**config.mk**
```make
export PLATFORM = ihp-sg13g2
export DESIGN_NAME = multicycle_control_unit
export DESIGN_NICKNAME = d
export VERILOG_FILES = /design/src/rtl/mc_ctrl_pkg.sv /design/src/rtl/multicycle_control_unit_decode.sv /design/src/rtl/multicycle_control_unit.sv
export SDC_FILE = /design/constraint.sdc
export NUM_CORES = 1
export LEC_CHECK = 0
export BUFFER_PORTS_ARGS = -buffer_cell sg13g2_buf_2
export CORE_AREA = 25 25 88 91
export DETAILED_ROUTE_END_ITERATION = 12
export DIE_AREA = 0 0 113 116
export PLACE_DENSITY = 0.47
export SLEW_MARGIN = 20
export SYNTH_ARGS = -nofsm -noshare
export SYNTH_HDL_FRONTEND = slang
export SYNTH_SLANG_ARGS = --single-unit
```
**constraint.sdc**
```tcl
create_clock -name CLK -period 2.6 [get_ports CLK]
set_input_delay 0.52 -clock CLK [delete_from_list [all_inputs] [get_ports CLK]]
set_output_delay 0.52 -clock CLK [all_outputs]
set_load 0.02 [all_outputs]
```
**src/rtl/mc_ctrl_pkg.sv**
```systemverilog
// Shared encodings for the multicycle control unit: FSM states, opcode/funct
// constants, ALU operation codes, PC source selects and decode helpers.
package mc_ctrl_pkg;

    typedef enum logic [2:0] {
        S_IF   = 3'b000,
        S_ID   = 3'b001,
        S_EXE  = 3'b010,
        S_MEM  = 3'b011,
        S_WB   = 3'b100,
        S_HALT = 3'b111
    } state_e;

    localparam logic [5:0] OP_RTYPE = 6'b000000;
    localparam logic [5:0] OP_ADDIU = 6'b001001;
    localparam logic [5:0] OP_ORI   = 6'b001101;
    localparam logic [5:0] OP_SLTI  = 6'b001010;
    localparam logic [5:0] OP_LW    = 6'b100011;
    localparam logic [5:0] OP_SW    = 6'b101011;
    localparam logic [5:0] OP_BEQ   = 6'b000100;
    localparam logic [5:0] OP_BNE   = 6'b000101;
    localparam logic [5:0] OP_J     = 6'b000010;
    localparam logic [5:0] OP_HALT  = 6'b111111;

    localparam logic [5:0] FN_ADD = 6'b100000;
    localparam logic [5:0] FN_SUB = 6'b100010;
    localparam logic [5:0] FN_AND = 6'b100100;
    localparam logic [5:0] FN_OR  = 6'b100101;
    localparam logic [5:0] FN_SLT = 6'b101010;

    localparam logic [2:0] ALU_ADD = 3'b000;
    localparam logic [2:0] ALU_SUB = 3'b001;
    localparam logic [2:0] ALU_AND = 3'b010;
    localparam logic [2:0] ALU_OR  = 3'b011;
    localparam logic [2:0] ALU_SLT = 3'b100;

    localparam logic [1:0] PCSRC_SEQ = 2'b00;
    localparam logic [1:0] PCSRC_BR  = 2'b01;
    localparam logic [1:0] PCSRC_JMP = 2'b10;

    function automatic logic is_legal(input logic [5:0] op, input logic [5:0] fn);
        logic ok;
        ok = 1'b0;
        case (op)
            OP_RTYPE: begin
                case (fn)
                    FN_ADD, FN_SUB, FN_AND, FN_OR, FN_SLT: ok = 1'b1;
                    default:                               ok = 1'b0;
                endcase
            end
            OP_ADDIU, OP_ORI, OP_SLTI, OP_LW, OP_SW,
            OP_BEQ, OP_BNE, OP_J, OP_HALT:               ok = 1'b1;
            default:                                     ok = 1'b0;
        endcase
        return ok;
    endfunction

    function automatic logic [2:0] alu_op_of(input logic [5:0] op, input logic [5:0] fn);
        logic [2:0] alu;
        alu = ALU_ADD;
        case (op)
            OP_RTYPE: begin
                case (fn)
                    FN_SUB:  alu = ALU_SUB;
                    FN_AND:  alu = ALU_AND;
                    FN_OR:   alu = ALU_OR;
                    FN_SLT:  alu = ALU_SLT;
                    default: alu = ALU_ADD;
                endcase
            end
            OP_ORI:          alu = ALU_OR;
            OP_SLTI:         alu = ALU_SLT;
            OP_BEQ, OP_BNE:  alu = ALU_SUB;
            default:         alu = ALU_ADD;
        endcase
        return alu;
    endfunction

endpackage

```
**src/rtl/multicycle_control_unit_decode.sv**
```systemverilog
// mc_decode: combinational map of (state, opcode, funct, zero) to datapath
// controls and the next FSM state.
module mc_decode
    import mc_ctrl_pkg::*;
#(
    parameter int OP_W    = 6,
    parameter int FUNCT_W = 6
) (
    input  logic [2:0]         i_state,
    input  logic [OP_W-1:0]    i_opcode,
    input  logic [FUNCT_W-1:0] i_funct,
    input  logic               i_zero,
    output logic [2:0]         o_next_state,
    output logic               o_pcwre,
    output logic               o_irwre,
    output logic               o_regwre,
    output logic               o_regdst,
    output logic               o_dbdatasrc,
    output logic               o_alusrcb,
    output logic               o_extsel,
    output logic [2:0]         o_aluop,
    output logic               o_mrd,
    output logic               o_mwr,
    output logic [1:0]         o_pcsrc,
    output logic               o_halted
);

    logic w_imm_s;
    logic w_sext_s;
    logic w_taken_s;

    // Instruction-class helpers shared by EXE, MEM and WB.
    always_comb begin
        w_imm_s   = (i_opcode == OP_ADDIU) || (i_opcode == OP_ORI) || (i_opcode == OP_SLTI) ||
                    (i_opcode == OP_LW)    || (i_opcode == OP_SW);
        w_sext_s  = (i_opcode == OP_ADDIU) || (i_opcode == OP_SLTI) || (i_opcode == OP_LW) ||
                    (i_opcode == OP_SW)    || (i_opcode == OP_BEQ)  || (i_opcode == OP_BNE);
        w_taken_s = ((i_opcode == OP_BEQ) && i_zero) || ((i_opcode == OP_BNE) && !i_zero);
    end

    // Per-state control decode; ALU controls stay valid from EXE through WB
    // so the unregistered ALU result is still correct at write-back.
    always_comb begin
        o_next_state = S_IF;
        o_pcwre      = 1'b0;
        o_irwre      = 1'b0;
        o_regwre     = 1'b0;
        o_regdst     = 1'b0;
        o_dbdatasrc  = 1'b0;
        o_alusrcb    = 1'b0;
        o_extsel     = 1'b0;
        o_aluop      = ALU_ADD;
        o_mrd        = 1'b0;
        o_mwr        = 1'b0;
        o_pcsrc      = PCSRC_SEQ;
        o_halted     = 1'b0;
        case (i_state)
            S_IF: begin
                o_irwre      = 1'b1;
                o_next_state = S_ID;
            end
            S_ID: begin
                if (i_opcode == OP_J) begin
                    o_pcsrc      = PCSRC_JMP;
                    o_pcwre      = 1'b1;
                    o_next_state = S_IF;
                end else if (i_opcode == OP_HALT) begin
                    o_next_state = S_HALT;
                end else if (!is_legal(i_opcode, i_funct)) begin
                    o_pcwre      = 1'b1;
                    o_next_state = S_IF;
                end else begin
                    o_next_state = S_EXE;
                end
            end
            S_EXE: begin
                o_aluop   = alu_op_of(i_opcode, i_funct);
                o_alusrcb = w_imm_s;
                o_extsel  = w_sext_s;
                if ((i_opcode == OP_BEQ) || (i_opcode == OP_BNE)) begin
                    o_pcwre      = 1'b1;
                    o_pcsrc      = w_taken_s ? PCSRC_BR : PCSRC_SEQ;
                    o_next_state = S_IF;
                end else if ((i_opcode == OP_LW) || (i_opcode == OP_SW)) begin
                    o_next_state = S_MEM;
                end else begin
                    o_next_state = S_WB;
                end
            end
            S_MEM: begin
                o_aluop   = alu_op_of(i_opcode, i_funct);
                o_alusrcb = w_imm_s;
                o_extsel  = w_sext_s;
                if (i_opcode == OP_LW) begin
                    o_mrd        = 1'b1;
                    o_next_state = S_WB;
                end else if (i_opcode == OP_SW) begin
                    o_mwr        = 1'b1;
                    o_pcwre      = 1'b1;
                    o_next_state = S_IF;
                end else begin
                    o_next_state = S_IF;
                end
            end
            S_WB: begin
                o_aluop      = alu_op_of(i_opcode, i_funct);
                o_alusrcb    = w_imm_s;
                o_extsel     = w_sext_s;
                o_regwre     = 1'b1;
                o_pcwre      = 1'b1;
                o_regdst     = (i_opcode == OP_RTYPE);
                o_dbdatasrc  = (i_opcode == OP_LW);
                o_next_state = S_IF;
            end
            S_HALT: begin
                o_halted     = 1'b1;
                o_next_state = S_HALT;
            end
            default: begin
                o_next_state = S_IF;
            end
        endcase
    end

endmodule

```
**src/rtl/multicycle_control_unit.sv**
```systemverilog
// Multicycle CPU control FSM: state register plus optional performance
// counters (cycle_cnt/instr_cnt) enabled by defining PERF_CNT_EN.
module multicycle_control_unit
    import mc_ctrl_pkg::*;
#(
    parameter int OP_W    = 6,
    parameter int FUNCT_W = 6
) (
    input  logic               CLK,
    input  logic               Reset,
    input  logic [OP_W-1:0]    opcode,
    input  logic [FUNCT_W-1:0] funct,
    input  logic               zero,
    output logic               PCWre,
    output logic               IRWre,
    output logic               RegWre,
    output logic               RegDst,
    output logic               DBDataSrc,
    output logic               ALUSrcB,
    output logic               ExtSel,
    output logic [2:0]         ALUOp,
    output logic               mRD,
    output logic               mWR,
    output logic [1:0]         PCSrc,
    output logic [2:0]         state,
`ifdef PERF_CNT_EN
    output logic [31:0]        cycle_cnt,
    output logic [31:0]        instr_cnt,
`endif
    output logic               halted
);

    state_e     r_state;
    logic [2:0] w_next_state;
    logic       w_pcwre, w_irwre, w_regwre, w_regdst, w_dbdatasrc;
    logic       w_alusrcb, w_extsel, w_mrd, w_mwr, w_halted;
    logic [2:0] w_aluop;
    logic [1:0] w_pcsrc;

    mc_decode #(
        .OP_W    (OP_W),
        .FUNCT_W (FUNCT_W)
    ) u_decode (
        .i_state      (r_state),
        .i_opcode     (opcode),
        .i_funct      (funct),
        .i_zero       (zero),
        .o_next_state (w_next_state),
        .o_pcwre      (w_pcwre),
        .o_irwre      (w_irwre),
        .o_regwre     (w_regwre),
        .o_regdst     (w_regdst),
        .o_dbdatasrc  (w_dbdatasrc),
        .o_alusrcb    (w_alusrcb),
        .o_extsel     (w_extsel),
        .o_aluop      (w_aluop),
        .o_mrd        (w_mrd),
        .o_mwr        (w_mwr),
        .o_pcsrc      (w_pcsrc),
        .o_halted     (w_halted)
    );

    // FSM state register; reset aborts any instruction in flight.
    always_ff @(posedge CLK or negedge Reset) begin
        if (!Reset) begin
            r_state <= S_IF;
        end else begin
            r_state <= state_e'(w_next_state);
        end
    end

    // IF decodes IRWre=1, so every output is gated while Reset is held low.
    assign PCWre     = Reset & w_pcwre;
    assign IRWre     = Reset & w_irwre;
    assign RegWre    = Reset & w_regwre;
    assign RegDst    = Reset & w_regdst;
    assign DBDataSrc = Reset & w_dbdatasrc;
    assign ALUSrcB   = Reset & w_alusrcb;
    assign ExtSel    = Reset & w_extsel;
    assign ALUOp     = Reset ? w_aluop : 3'b000;
    assign mRD       = Reset & w_mrd;
    assign mWR       = Reset & w_mwr;
    assign PCSrc     = Reset ? w_pcsrc : 2'b00;
    assign state     = Reset ? r_state : 3'b000;
    assign halted    = Reset & w_halted;

`ifdef PERF_CNT_EN
    logic [31:0] r_cycle_cnt;
    logic [31:0] r_instr_cnt;

    // Performance counters; both wrap naturally at 32 bits.
    always_ff @(posedge CLK or negedge Reset) begin
        if (!Reset) begin
            r_cycle_cnt <= 32'd0;
            r_instr_cnt <= 32'd0;
        end else begin
            if (r_state != S_HALT) begin
                r_cycle_cnt <= r_cycle_cnt + 32'd1;
            end else begin
                r_cycle_cnt <= r_cycle_cnt;
            end
            if (w_pcwre) begin
                r_instr_cnt <= r_instr_cnt + 32'd1;
            end else begin
                r_instr_cnt <= r_instr_cnt;
            end
        end
    end

    assign cycle_cnt = r_cycle_cnt;
    assign instr_cnt = r_instr_cnt;
`endif

endmodule

```
==> flow_summary.json, run 1 <==
{
  "fin_util_pct": 32.90,
  "min_from": "r_state[0]",
  "dpl.hpwl_mm": 2.728,
  "cts_root_buf": "buf_2",
  "area_growth_pct": 32.18,
  "drtPass1Iterations": 3,
  "largest_register_ffs": 3,
  "num_io_pins": 33,
  "synth_seq_cells": 3,
  "antenna_cells": 0,
  "post-route-cell-area_sq_um": 1319,
  "synth_xor_area_share_pct": 1.455,
  "r2r_cells": 5,
  "drc": 0,
  "grt_pass1_wl_mm": 4.824,
  "reg_top3": "r_state: 3 flops",
  "syn_avg_cell_area_sq_um": 10.62,
  "synth_comb_area_leader": "simple AND/OR/NAND/NOR gates",
  "portBuffers": 32,
  "tap_cells": 0,
  "required_ns": 2.08,
  "grt_max_degree": 9,
  "dpl_cell_area_sq_um": 1286,
  "status": "completed",
  "grt_pass1_vias": 749,
  "synth_mux_area_share_pct": 0,
  "p_leak_uw": 0.1704,
  "num_vias": 719,
  "initial_utilization_pct": 24.89,
  "yosys.area_share.simple_pct": 57.82,
  "numCtsBuffers": 3,
  "finalWeightedCongestion": 0.5242,
  "startpoint_type": "primary input",
  "relSlewSlack_pct": 87.50,
  "ys_top_cells_by_area": "dfrbpq_1 (15%), and2_1 (8.2%), nor2_1 (8.0%)",
  "die-height_um": 116,
  "yosysUniqueCellTypes": 25,
  "track_usage_pct": 3.303,
  "cts_buffer_depth": 2,
  "clk_latency_ns": 0.14,
  "drv_cap": 0,
  "die_w_um": 113,
  "post_cts_resized": 0,
  "p_per_area_nw_per_um2": 175.3,
  "setup_viol": 0,
  "holdWs_ns": 0.3145,
  "grt.overflow.total": 0,
  "path_class": "primary input to primary output",
  "drt-total-wl_mm": 3.128,
  "die_area_sq_um": 13110,
  "fin_skew_ns": 0.002361,
  "fmax_ghz": 0.4770,
  "tns_ns": 0,
  "irDropWorstVdd_mv": 0.5899,
  "synth_area_sq_um": 997.9,
  "hp-class": "flop to flop",
  "slew_viol_final": 0,
  "fin_crit_sh_pct": 80.63,
  "worst_ep_arrival_time_ns": 1.58,
  "yosysTopAreaCell": "dfrbpq_1",
  "ant_nets": 0,
  "crit_path_end_kind": "primary output",
  "fin_nets": 148,
  "hold_path_depth": 2,
  "postCtsSetupRepairBufs": 0,
  "synth_compound_area_share_pct": 19.45,
  "hold_viol": 0,
  "core_area_sq_um": 4010,
  "cp_max_fo": 8,
  "wl_per_cell_um": 23.70,
  "antenna_found_initial": 0,
  "synthCells": 94,
  "min_period_ns": 2.096,
  "ys_warn_count": 1,
  "clk_pin_slew_ns": 0.03,
  "viasPerCell": 5.447,
  "rrSetupSlack_ns": 1.74,
  "layout-drive-gt1-share_pct": 28.79,
  "h-tree-depth": 1,
  "cts_sinks": 3,
  "tightest_slew_ns": 0.3134,
  "r2r_start": "r_state[0]",
  "tritoncts": "done",
  "synth.top_cell.area_share_pct": 14.73,
  "seq_area_frac_synth_pct": 14.73,
  "syn-num-nets": 109,
  "regMostFlops": "r_state",
  "cp-startpoint": "opcode[0]",
  "rows": 17,
  "min_to": "r_state[2]",
  "drv_fanout": 0,
  "holdBufCountCts": 0,
  "first_iter_violations": 44,
  "rsz0062_at_grt": "no",
  "rr_endpoint": "r_state[1]"
}
kinds of logic (layout without fill, tap and decap cells):
group	count (synthesis)	after routing
and+or+nand+nor	62	62
AOI/OAI and AO/OA	20	20
buffers and inverters	8	46
DFF	3	3
xor gates and xnor gates	1	1
area by class of cell:
cell class                 instances  area (sq um)
multi-input combinational         83         785.6
clock buffer                       3         27.22
inverter                           5         27.22
fill                             291          2691
sequential                         3         147.0
clock inverter                     1         5.443
timing repair buffer              37         326.6
through the flow:
step	power, uW	setup slack (ns)	std cells
after floorplan	155.8	0.8469	94
after global placement	194.7	0.5193	128
after detailed placement	193.4	0.5130	128
after CTS	233.1	0.5087	132
after global routing	249.9	0.3980	132
final	231.3	0.5035	132
cells in the mapped netlist:
library cell	number
nor2_1	11
nand2b_1	8
nand3_1	3
or3_1	1
dfrbpq_1	3
nor3_1	5
and3_1	3
nand2_1	7
xor2_1	1
a22oi_1	2
nor2b_1	4
or2_1	1
nor4_2	1
nor4_1	2
and2_1	9
nand4_1	3
a221oi_1	1
a21o_1	1
nand3b_1	2
inv_1	5
buf_8	1
buf_1	2
o21ai_1	8
nor2_2	2
a21oi_1	8
where the power goes:
group	total [uW]	switching (uW)	internal, uW
sequential	82.0	4.76	77.2
combinational	110	63.8	46.3
clock	39.3	15.5	23.6
total	231	84.0	147
metal layers:
metal,track usage (%),routed length (um),vias up
Metal1,-,-,404
Metal2,8.579,1776,309
Metal3,4.983,1335,6
Metal4,0,17,0
Metal5,0,0,-
worst max path at each step:
stage,to,slack (ns),depth (start not counted)
finish,PCWre,0.50,8
global route,PCWre,0.40,8
CTS,PCWre,0.51,8
detailed placement,PCWre,0.51,8
global placement,PCWre,0.52,8
floorplan,PCWre,0.85,5
cell usage in the layout (no fill, tap or decap), types with 3 or more instances in the layout:
cell | synthesis | final
dfrbpq_1 | 3 | 3
nand4_1 | 3 | 3
a21oi_1 | 8 | 8
nand3_1 | 3 | 3
nor2b_1 | 4 | 4
nor3_1 | 5 | 5
nand2b_1 | 8 | 8
nand2_1 | 7 | 7
inv_1 | 5 | 6
and3_1 | 3 | 3
o21ai_1 | 8 | 8
and2_1 | 9 | 9
buf_2 | 0 | 35
nor2_1 | 11 | 11
buf_1 | 2 | 5
critical path: stages:
cell and delay, ns:
buf_2 0.07, buf_1 0.14, nand2b_1 0.08, o21ai_1 0.07, a221oi_1 0.22, nand3_1 0.20
o21ai_1 0.14, buf_2 0.13
No activity file was read; power rests on OpenSTA's default activity.
==> run 2: changes to the inputs <==
--- a/config.mk
+++ b/config.mk
@@ -5,11 +5,12 @@
 export SDC_FILE = /design/constraint.sdc
 export NUM_CORES = 1
 export LEC_CHECK = 0
+export ABC_AREA = 1
 export BUFFER_PORTS_ARGS = -buffer_cell sg13g2_buf_2
 export CORE_AREA = 25 25 88 91
 export DETAILED_ROUTE_END_ITERATION = 12
 export DIE_AREA = 0 0 113 116
-export PLACE_DENSITY = 0.47
+export PLACE_DENSITY = 0.48
 export SLEW_MARGIN = 20
 export SYNTH_ARGS = -nofsm -noshare
 export SYNTH_HDL_FRONTEND = slang
==> constraint.sdc (replaced) <==
create_clock -name CLK -period 2.15 [get_ports CLK]
set_input_delay 0.43 -clock CLK [delete_from_list [all_inputs] [get_ports CLK]]
set_output_delay 0.43 -clock CLK [all_outputs]
set_load 0.02 [all_outputs]
==> run 2 against run 1 <==
Net effect:
- register-to-register slack lost 0.41 ns
- synthesized cell count grew 9.6%
- sequential share of layout area shrank 0.33 points
- first-iteration DRC count shrank 48%
- highest routed layer unchanged
- synthesized area grew 3.1%
- via count shrank 1.5%
- critical path depth shrank 1
- total power grew 11%
- largest cell class unchanged
==> flow_summary.json, run 2 <==
{
  "fmax_ghz": 0.6166,
  "post_cts_resized": 0,
  "instances_no_fill": 140,
  "reg_top3": "r_state: 3 flops",
  "rows": 17,
  "viasPerCell": 5.057,
  "drv_fanout": 0,
  "fin_crit_sh_pct": 75.43,
  "cts_buffer_depth": 2,
  "r2r_cells": 5,
  "tightest_slew_ns": 0.2259,
  "pre_cts_slack_ns": 0.5241,
  "ys_warn_count": 1,
  "h-tree-depth": 1,
  "die_w_um": 113,
  "drc": 0,
  "ant_nets": 0,
  "startpoint_type": "primary input",
  "track_usage_pct": 3.358,
  "tap_cells": 0,
  "drtPass1Iterations": 4,
  "area_growth_pct": 32.10,
  "tns_ns": 0,
  "yosysMostFrequentCell": "inv_1",
  "wl_metal3_mm": 1.398,
  "routed-wl-metal4_um": 17,
  "synthCells": 103,
  "tritoncts": "done",
  "yosysUniqueCellTypes": 20,
  "grt_max_degree": 9,
  "dpl.hpwl_mm": 2.719,
  "first_iter_violations": 23,
  "crit_path_end_kind": "primary output",
  "final_cell_mix": "buf_2 (35), inv_1 (20), nor2_1 (16)",
  "cp-endpoint": "ALUSrcB",
  "grt_pass1_vias": 795,
  "hold_viol": 0,
  "status": "completed",
  "largest_register_ffs": 3,
  "fin_nets": 156,
  "seq_area_frac_synth_pct": 14.29,
  "p_per_area_nw_per_um2": 189.3,
  "cts_sinks": 3,
  "rsz0062_at_grt": "no",
  "path_class": "primary input to primary output",
  "core_area_sq_um": 4010,
  "clk_pin_slew_ns": 0.03,
  "power_frac_seq_pct": 41.3,
  "power_frac_clock_pct": 17.5,
  "cp_max_fo": 8,
  "hp-class": "flop to flop",
  "slew_viol_final": 0,
  "initial_utilization_pct": 25.66,
  "regMostFlops": "r_state",
  "num_vias": 708,
  "required_ns": 1.72,
  "finalWeightedCongestion": 0.5256,
  "synth_area_sq_um": 1029,
  "holdBufCountCts": 0,
  "switching_share_pct": 36.51,
  "syn_avg_cell_area_sq_um": 9.988,
  "wirelength_metal2_mm": 1.655,
  "syn-num-nets": 118,
  "synth_common_cells": "inv_1 (19), nor2_1 (16), nand2_1 (13)",
  "p_leak_uw": 0.1633,
  "numCtsBuffers": 3,
  "drv_cap": 0,
  "grt_pass1_wl_mm": 4.881,
  "antenna_cells": 0,
  "worst_slack_ns": 0.5282,
  "layout-drive-gt1-share_pct": 41.43,
  "drt-total-wl_mm": 3.071,
  "r2r_start": "r_state[2]",
  "synth.top_cell.area_share_pct": 14.29,
  "setup_viol": 0,
  "yosysTopAreaCell": "dfrbpq_1",
  "antenna_found_initial": 0,
  "ys_top_cells_by_area": "dfrbpq_1 (14%), nor2_1 (11%), inv_1 (10%)",
  "relSlewSlack_pct": 90.99,
  "synth_ff_type": "dfrbpq_1",
  "num_io_pins": 33,
  "cp-startpoint": "Reset",
  "placed_cells": 136,
  "synth_seq_cells": 3,
  "portBuffers": 32,
  "final_common_cell": "buf_2",
  "p_int_uw": 163.2,
  "rrSetupSlack_ns": 1.33,
  "min_period_ns": 1.622,
  "grt.overflow.total": 0,
  "worst_ep_arrival_time_ns": 1.19,
  "power.switching_uw": 93.91,
  "postCtsSetupRepairBufs": 0,
  "fin_skew_ns": 0.0005669,
  "rr_endpoint": "r_state[0]",
  "die_area_sq_um": 13110,
  "wl_per_cell_um": 21.94,
  "irDropWorstVdd_mv": 0.7855,
  "clk_latency_ns": 0.13,
  "cts_root_buf": "buf_2",
  "p_comb_share_pct": 41.2,
  "die-height_um": 116
}
run 2: cell types whose count changed after synthesis, sizes merged, moves of 2 or more:
cell,delta
a22oi,-2
and2,-9
and3,-3
buf,-3
inv,+17
nand2,+13
nand2b,-7
nand3,+6
nor2,+8
o21ai,-8
run 2: cells by family after synthesis:
family / synth area share, %
AO/OA/AOI/OAI: 6.702
buffers and inverters: 12.17
flip-flops: 14.29
XOR/XNOR: 1.411
AND/OR/NAND/NOR: 65.43
run 2: through the flow:
step / utilization [%] / hold WS [ns] / instance area (sq um) / power, uW
final: 33.89 / 0.4434 / 1359 / 257.2
after global routing: 33.89 / 0.4660 / 1359 / 277.0
after CTS: 33.89 / 0.4348 / 1359 / 261.1
after detailed placement: 33.08 / 0.4282 / 1326 / 215.2
after global placement: 33.08 / 0.4202 / 1326 / 213.7
after floorplan: - / 0.3647 / 1029 / 169.1
run 2: area by class of cell:
cell class	count	area [sq um]
multi-input combinational	78	756.6
sequential	3	147.0
timing repair buffer	33	297.6
inverter	22	125.2
clock buffer	3	27.22
clock inverter	1	5.443
fill	313	2651
run 2: power by group through the flow:
stage	sequential (uW)	clock, uW	combinational, uW
3_3_place_gp	107	0	106
5_1_grt	108	49.6	120
4_1_cts	106	46.1	109
3_5_place_dp	107	0	108
6_report	106	45.1	106
2_1_floorplan	103	0	66.1
run 2: how the worst min path moves through the flow:
stage | end | slack [ns] | startpoint | cells after the start
global route | r_state[1] | 0.47 | r_state[2] | 3
detailed placement | r_state[1] | 0.43 | r_state[2] | 3
finish | r_state[1] | 0.44 | r_state[2] | 3
global placement | r_state[1] | 0.42 | r_state[2] | 3
floorplan | r_state[1] | 0.36 | r_state[2] | 3
CTS | r_state[1] | 0.43 | r_state[2] | 3
run 2: routing by layer:
layer	vias up	global-route usage [%]	share of wire, %
Metal3	4	5.459	46
Metal5	-	0	0
Metal4	0	0	0.55
Metal2	304	8.228	54
Metal1	400	-	-
run 2: worst max-delay path: stages:
cell     delay (ns)
buf_2          0.06
buf_1          0.17
nand2_1        0.09
inv_1          0.05
a21oi_1        0.16
a21oi_1        0.11
buf_2          0.12
==> run 3: changes to the inputs <==
==> constraint.sdc (replaced) <==
create_clock -name CLK -period 1.6 [get_ports CLK]
set_input_delay 0.32 -clock CLK [delete_from_list [all_inputs] [get_ports CLK]]
set_output_delay 0.32 -clock CLK [all_outputs]
set_load 0.02 [all_outputs]
==> run 3 against run 2 <==
Net effect:
- combinational power rose by 33%
- worst setup slack got worse by 0.31 ns
- sequential power is 35% higher
- die area unchanged
- critical path type unchanged
- critical endpoint is now ALUOp[2]
- largest power group unchanged
==> flow_summary.json, run 3 (synthesis results as in run 2) <==
{
  "status": "completed",
  "postCtsSetupRepairBufs": 0,
  "ant_nets": 0,
  "fin_crit_sh_pct": 86.41,
  "rows": 17,
  "antenna_cells": 0,
  "clk_pin_slew_ns": 0.03,
  "tritoncts": "done",
  "irDropWorstVdd_mv": 0.8134,
  "startpoint_type": "primary input",
  "grt.overflow.total": 0,
  "initial_utilization_pct": 25.66,
  "drc": 0,
  "final_common_cell": "buf_2",
  "cp_max_fo": 5,
  "power.switching_uw": 127.4,
  "regMostFlops": "r_state",
  "dpl.hpwl_mm": 2.697,
  "min_period_ns": 1.383,
  "drv_fanout": 0,
  "power_frac_clock_pct": 18.4,
  "tightest_slew_ns": 0.2265,
  "setup_viol": 0,
  "grt_max_degree": 7,
  "instances_no_fill": 140,
  "pre_cts_slack_ns": 0.2109,
  "largest_register_ffs": 3,
  "power.total_uw": 346.8,
  "path_cells": "buf_2, nor2_2, nand2_2, nor2b_2, inv_2, nor2b_2, nand4_1, a21oi_1, buf_2",
  "tap_cells": 0,
  "core_area_sq_um": 4010,
  "portBuffers": 32,
  "h-tree-depth": 1,
  "die_area_sq_um": 13110,
  "worst_ep_arrival_time_ns": 1.06,
  "cp_slowest_cell": "buf_2",
  "holdWs_ns": 0.4257,
  "relSlewSlack_pct": 90.97,
  "p_per_area_nw_per_um2": 255.2,
  "r2r_cells": 5,
  "placed_cells": 136,
  "path_class": "primary input to primary output",
  "first_iter_violations": 24,
  "drtPass1Iterations": 4,
  "grt_pass1_vias": 770,
  "worst_slack_ns": 0.2175,
  "numCtsBuffers": 3,
  "seqCellArea_sq_um": 147.0,
  "p_leak_uw": 0.1657,
  "wl_per_cell_um": 21.89,
  "slowest_delay_ns": 0.12,
  "hp-class": "flop to flop",
  "switching_share_pct": 36.72,
  "area_growth_pct": 32.10,
  "layout-drive-gt1-share_pct": 41.43,
  "clk_latency_ns": 0.14,
  "drt-total-wl_mm": 3.065,
  "fin_nets": 156,
  "finalWeightedCongestion": 0.5280,
  "fin_skew_ns": 0.001360,
  "fillers": 300,
  "power_frac_seq_pct": 41.1,
  "num_vias": 704,
  "fmax_ghz": 0.7233,
  "rr_endpoint": "r_state[0]",
  "viasPerCell": 5.029,
  "post_cts_resized": 0,
  "p_int_uw": 219.3,
  "required_ns": 1.28,
  "cp-startpoint": "opcode[2]",
  "p_comb_share_pct": 40.5,
  "cts_buffer_depth": 2,
  "cp-endpoint": "ALUOp[2]",
  "multi_input_area_sq_um": 756.6,
  "slew_viol_final": 0,
  "die-height_um": 116,
  "holdBufCountCts": 0,
  "grt_pass1_wl_mm": 4.845,
  "rsz0062_at_grt": "no",
  "die_w_um": 113,
  "hold_viol": 0,
  "final_cell_mix": "buf_2 (35), inv_1 (20), nor2_1 (16)",
  "crit_path_end_kind": "primary output",
  "r2r_start": "r_state[2]",
  "tns_ns": 0,
  "cts_sinks": 3,
  "cts_root_buf": "buf_2",
  "antenna_found_initial": 0,
  "drv_cap": 0,
  "track_usage_pct": 3.311,
  "reg_top3": "r_state: 3 flops",
  "num_io_pins": 33,
  "rrSetupSlack_ns": 0.79
}
run 3: per-layer routing:
metal   up-vias  track usage (%)  wire, um  part of all wire (%)
Metal3        0            5.487      1382                    45
Metal1      402                -         -                     -
Metal5        -                0         0                     0
Metal4        0                0         0                     0
Metal2      302            7.982      1682                    55
run 3: cell type report:
| class | instances | share of cell area, % |
|---|---|---|
| clock buffers | 3 | 2.003 |
| flip-flops and latches | 3 | 10.81 |
| inverters | 22 | 9.212 |
| repair buffers | 33 | 21.90 |
| multi-input cells | 78 | 55.67 |
| clock inverters | 1 | 0.4005 |
run 3: power groups by stage:
stage / logic [uW] / clock network, uW / registers, uW
detailed placement: 142 / 0 / 144
finish: 141 / 63.7 / 143
floorplan: 88.8 / 0 / 138
global placement: 143 / 0 / 144
global route: 158 / 68.4 / 145
CTS: 143 / 64.7 / 143
run 3: worst max-delay path: cells and delay by family:
family / cells / cell delay, ns
AO/OA/AOI/OAI: 1 / 0.09
buffers and inverters: 3 / 0.24
AND/OR/NAND/NOR: 5 / 0.40
run 3: how the worst min path moves through the flow:
stage	slack, ns	cells past startpoint	endpoint	startpoint
2_1_floorplan	0.36	3	r_state[1]	r_state[2]
3_3_place_gp	0.42	3	r_state[1]	r_state[2]
3_5_place_dp	0.42	3	r_state[1]	r_state[2]
4_1_cts	0.43	3	r_state[1]	r_state[2]
5_1_grt	0.45	3	r_state[1]	r_state[2]
6_report	0.43	3	r_state[1]	r_state[2]
run 3: stage by stage:
| stage | instance area [sq um] | utilization [%] |
|---|---|---|
| 2_1_floorplan | 1029 | - |
| 3_3_place_gp | 1326 | 33.08 |
| 3_5_place_dp | 1326 | 33.08 |
| 4_1_cts | 1359 | 33.89 |
| 5_1_grt | 1359 | 33.89 |
| 6_report | 1359 | 33.89 |
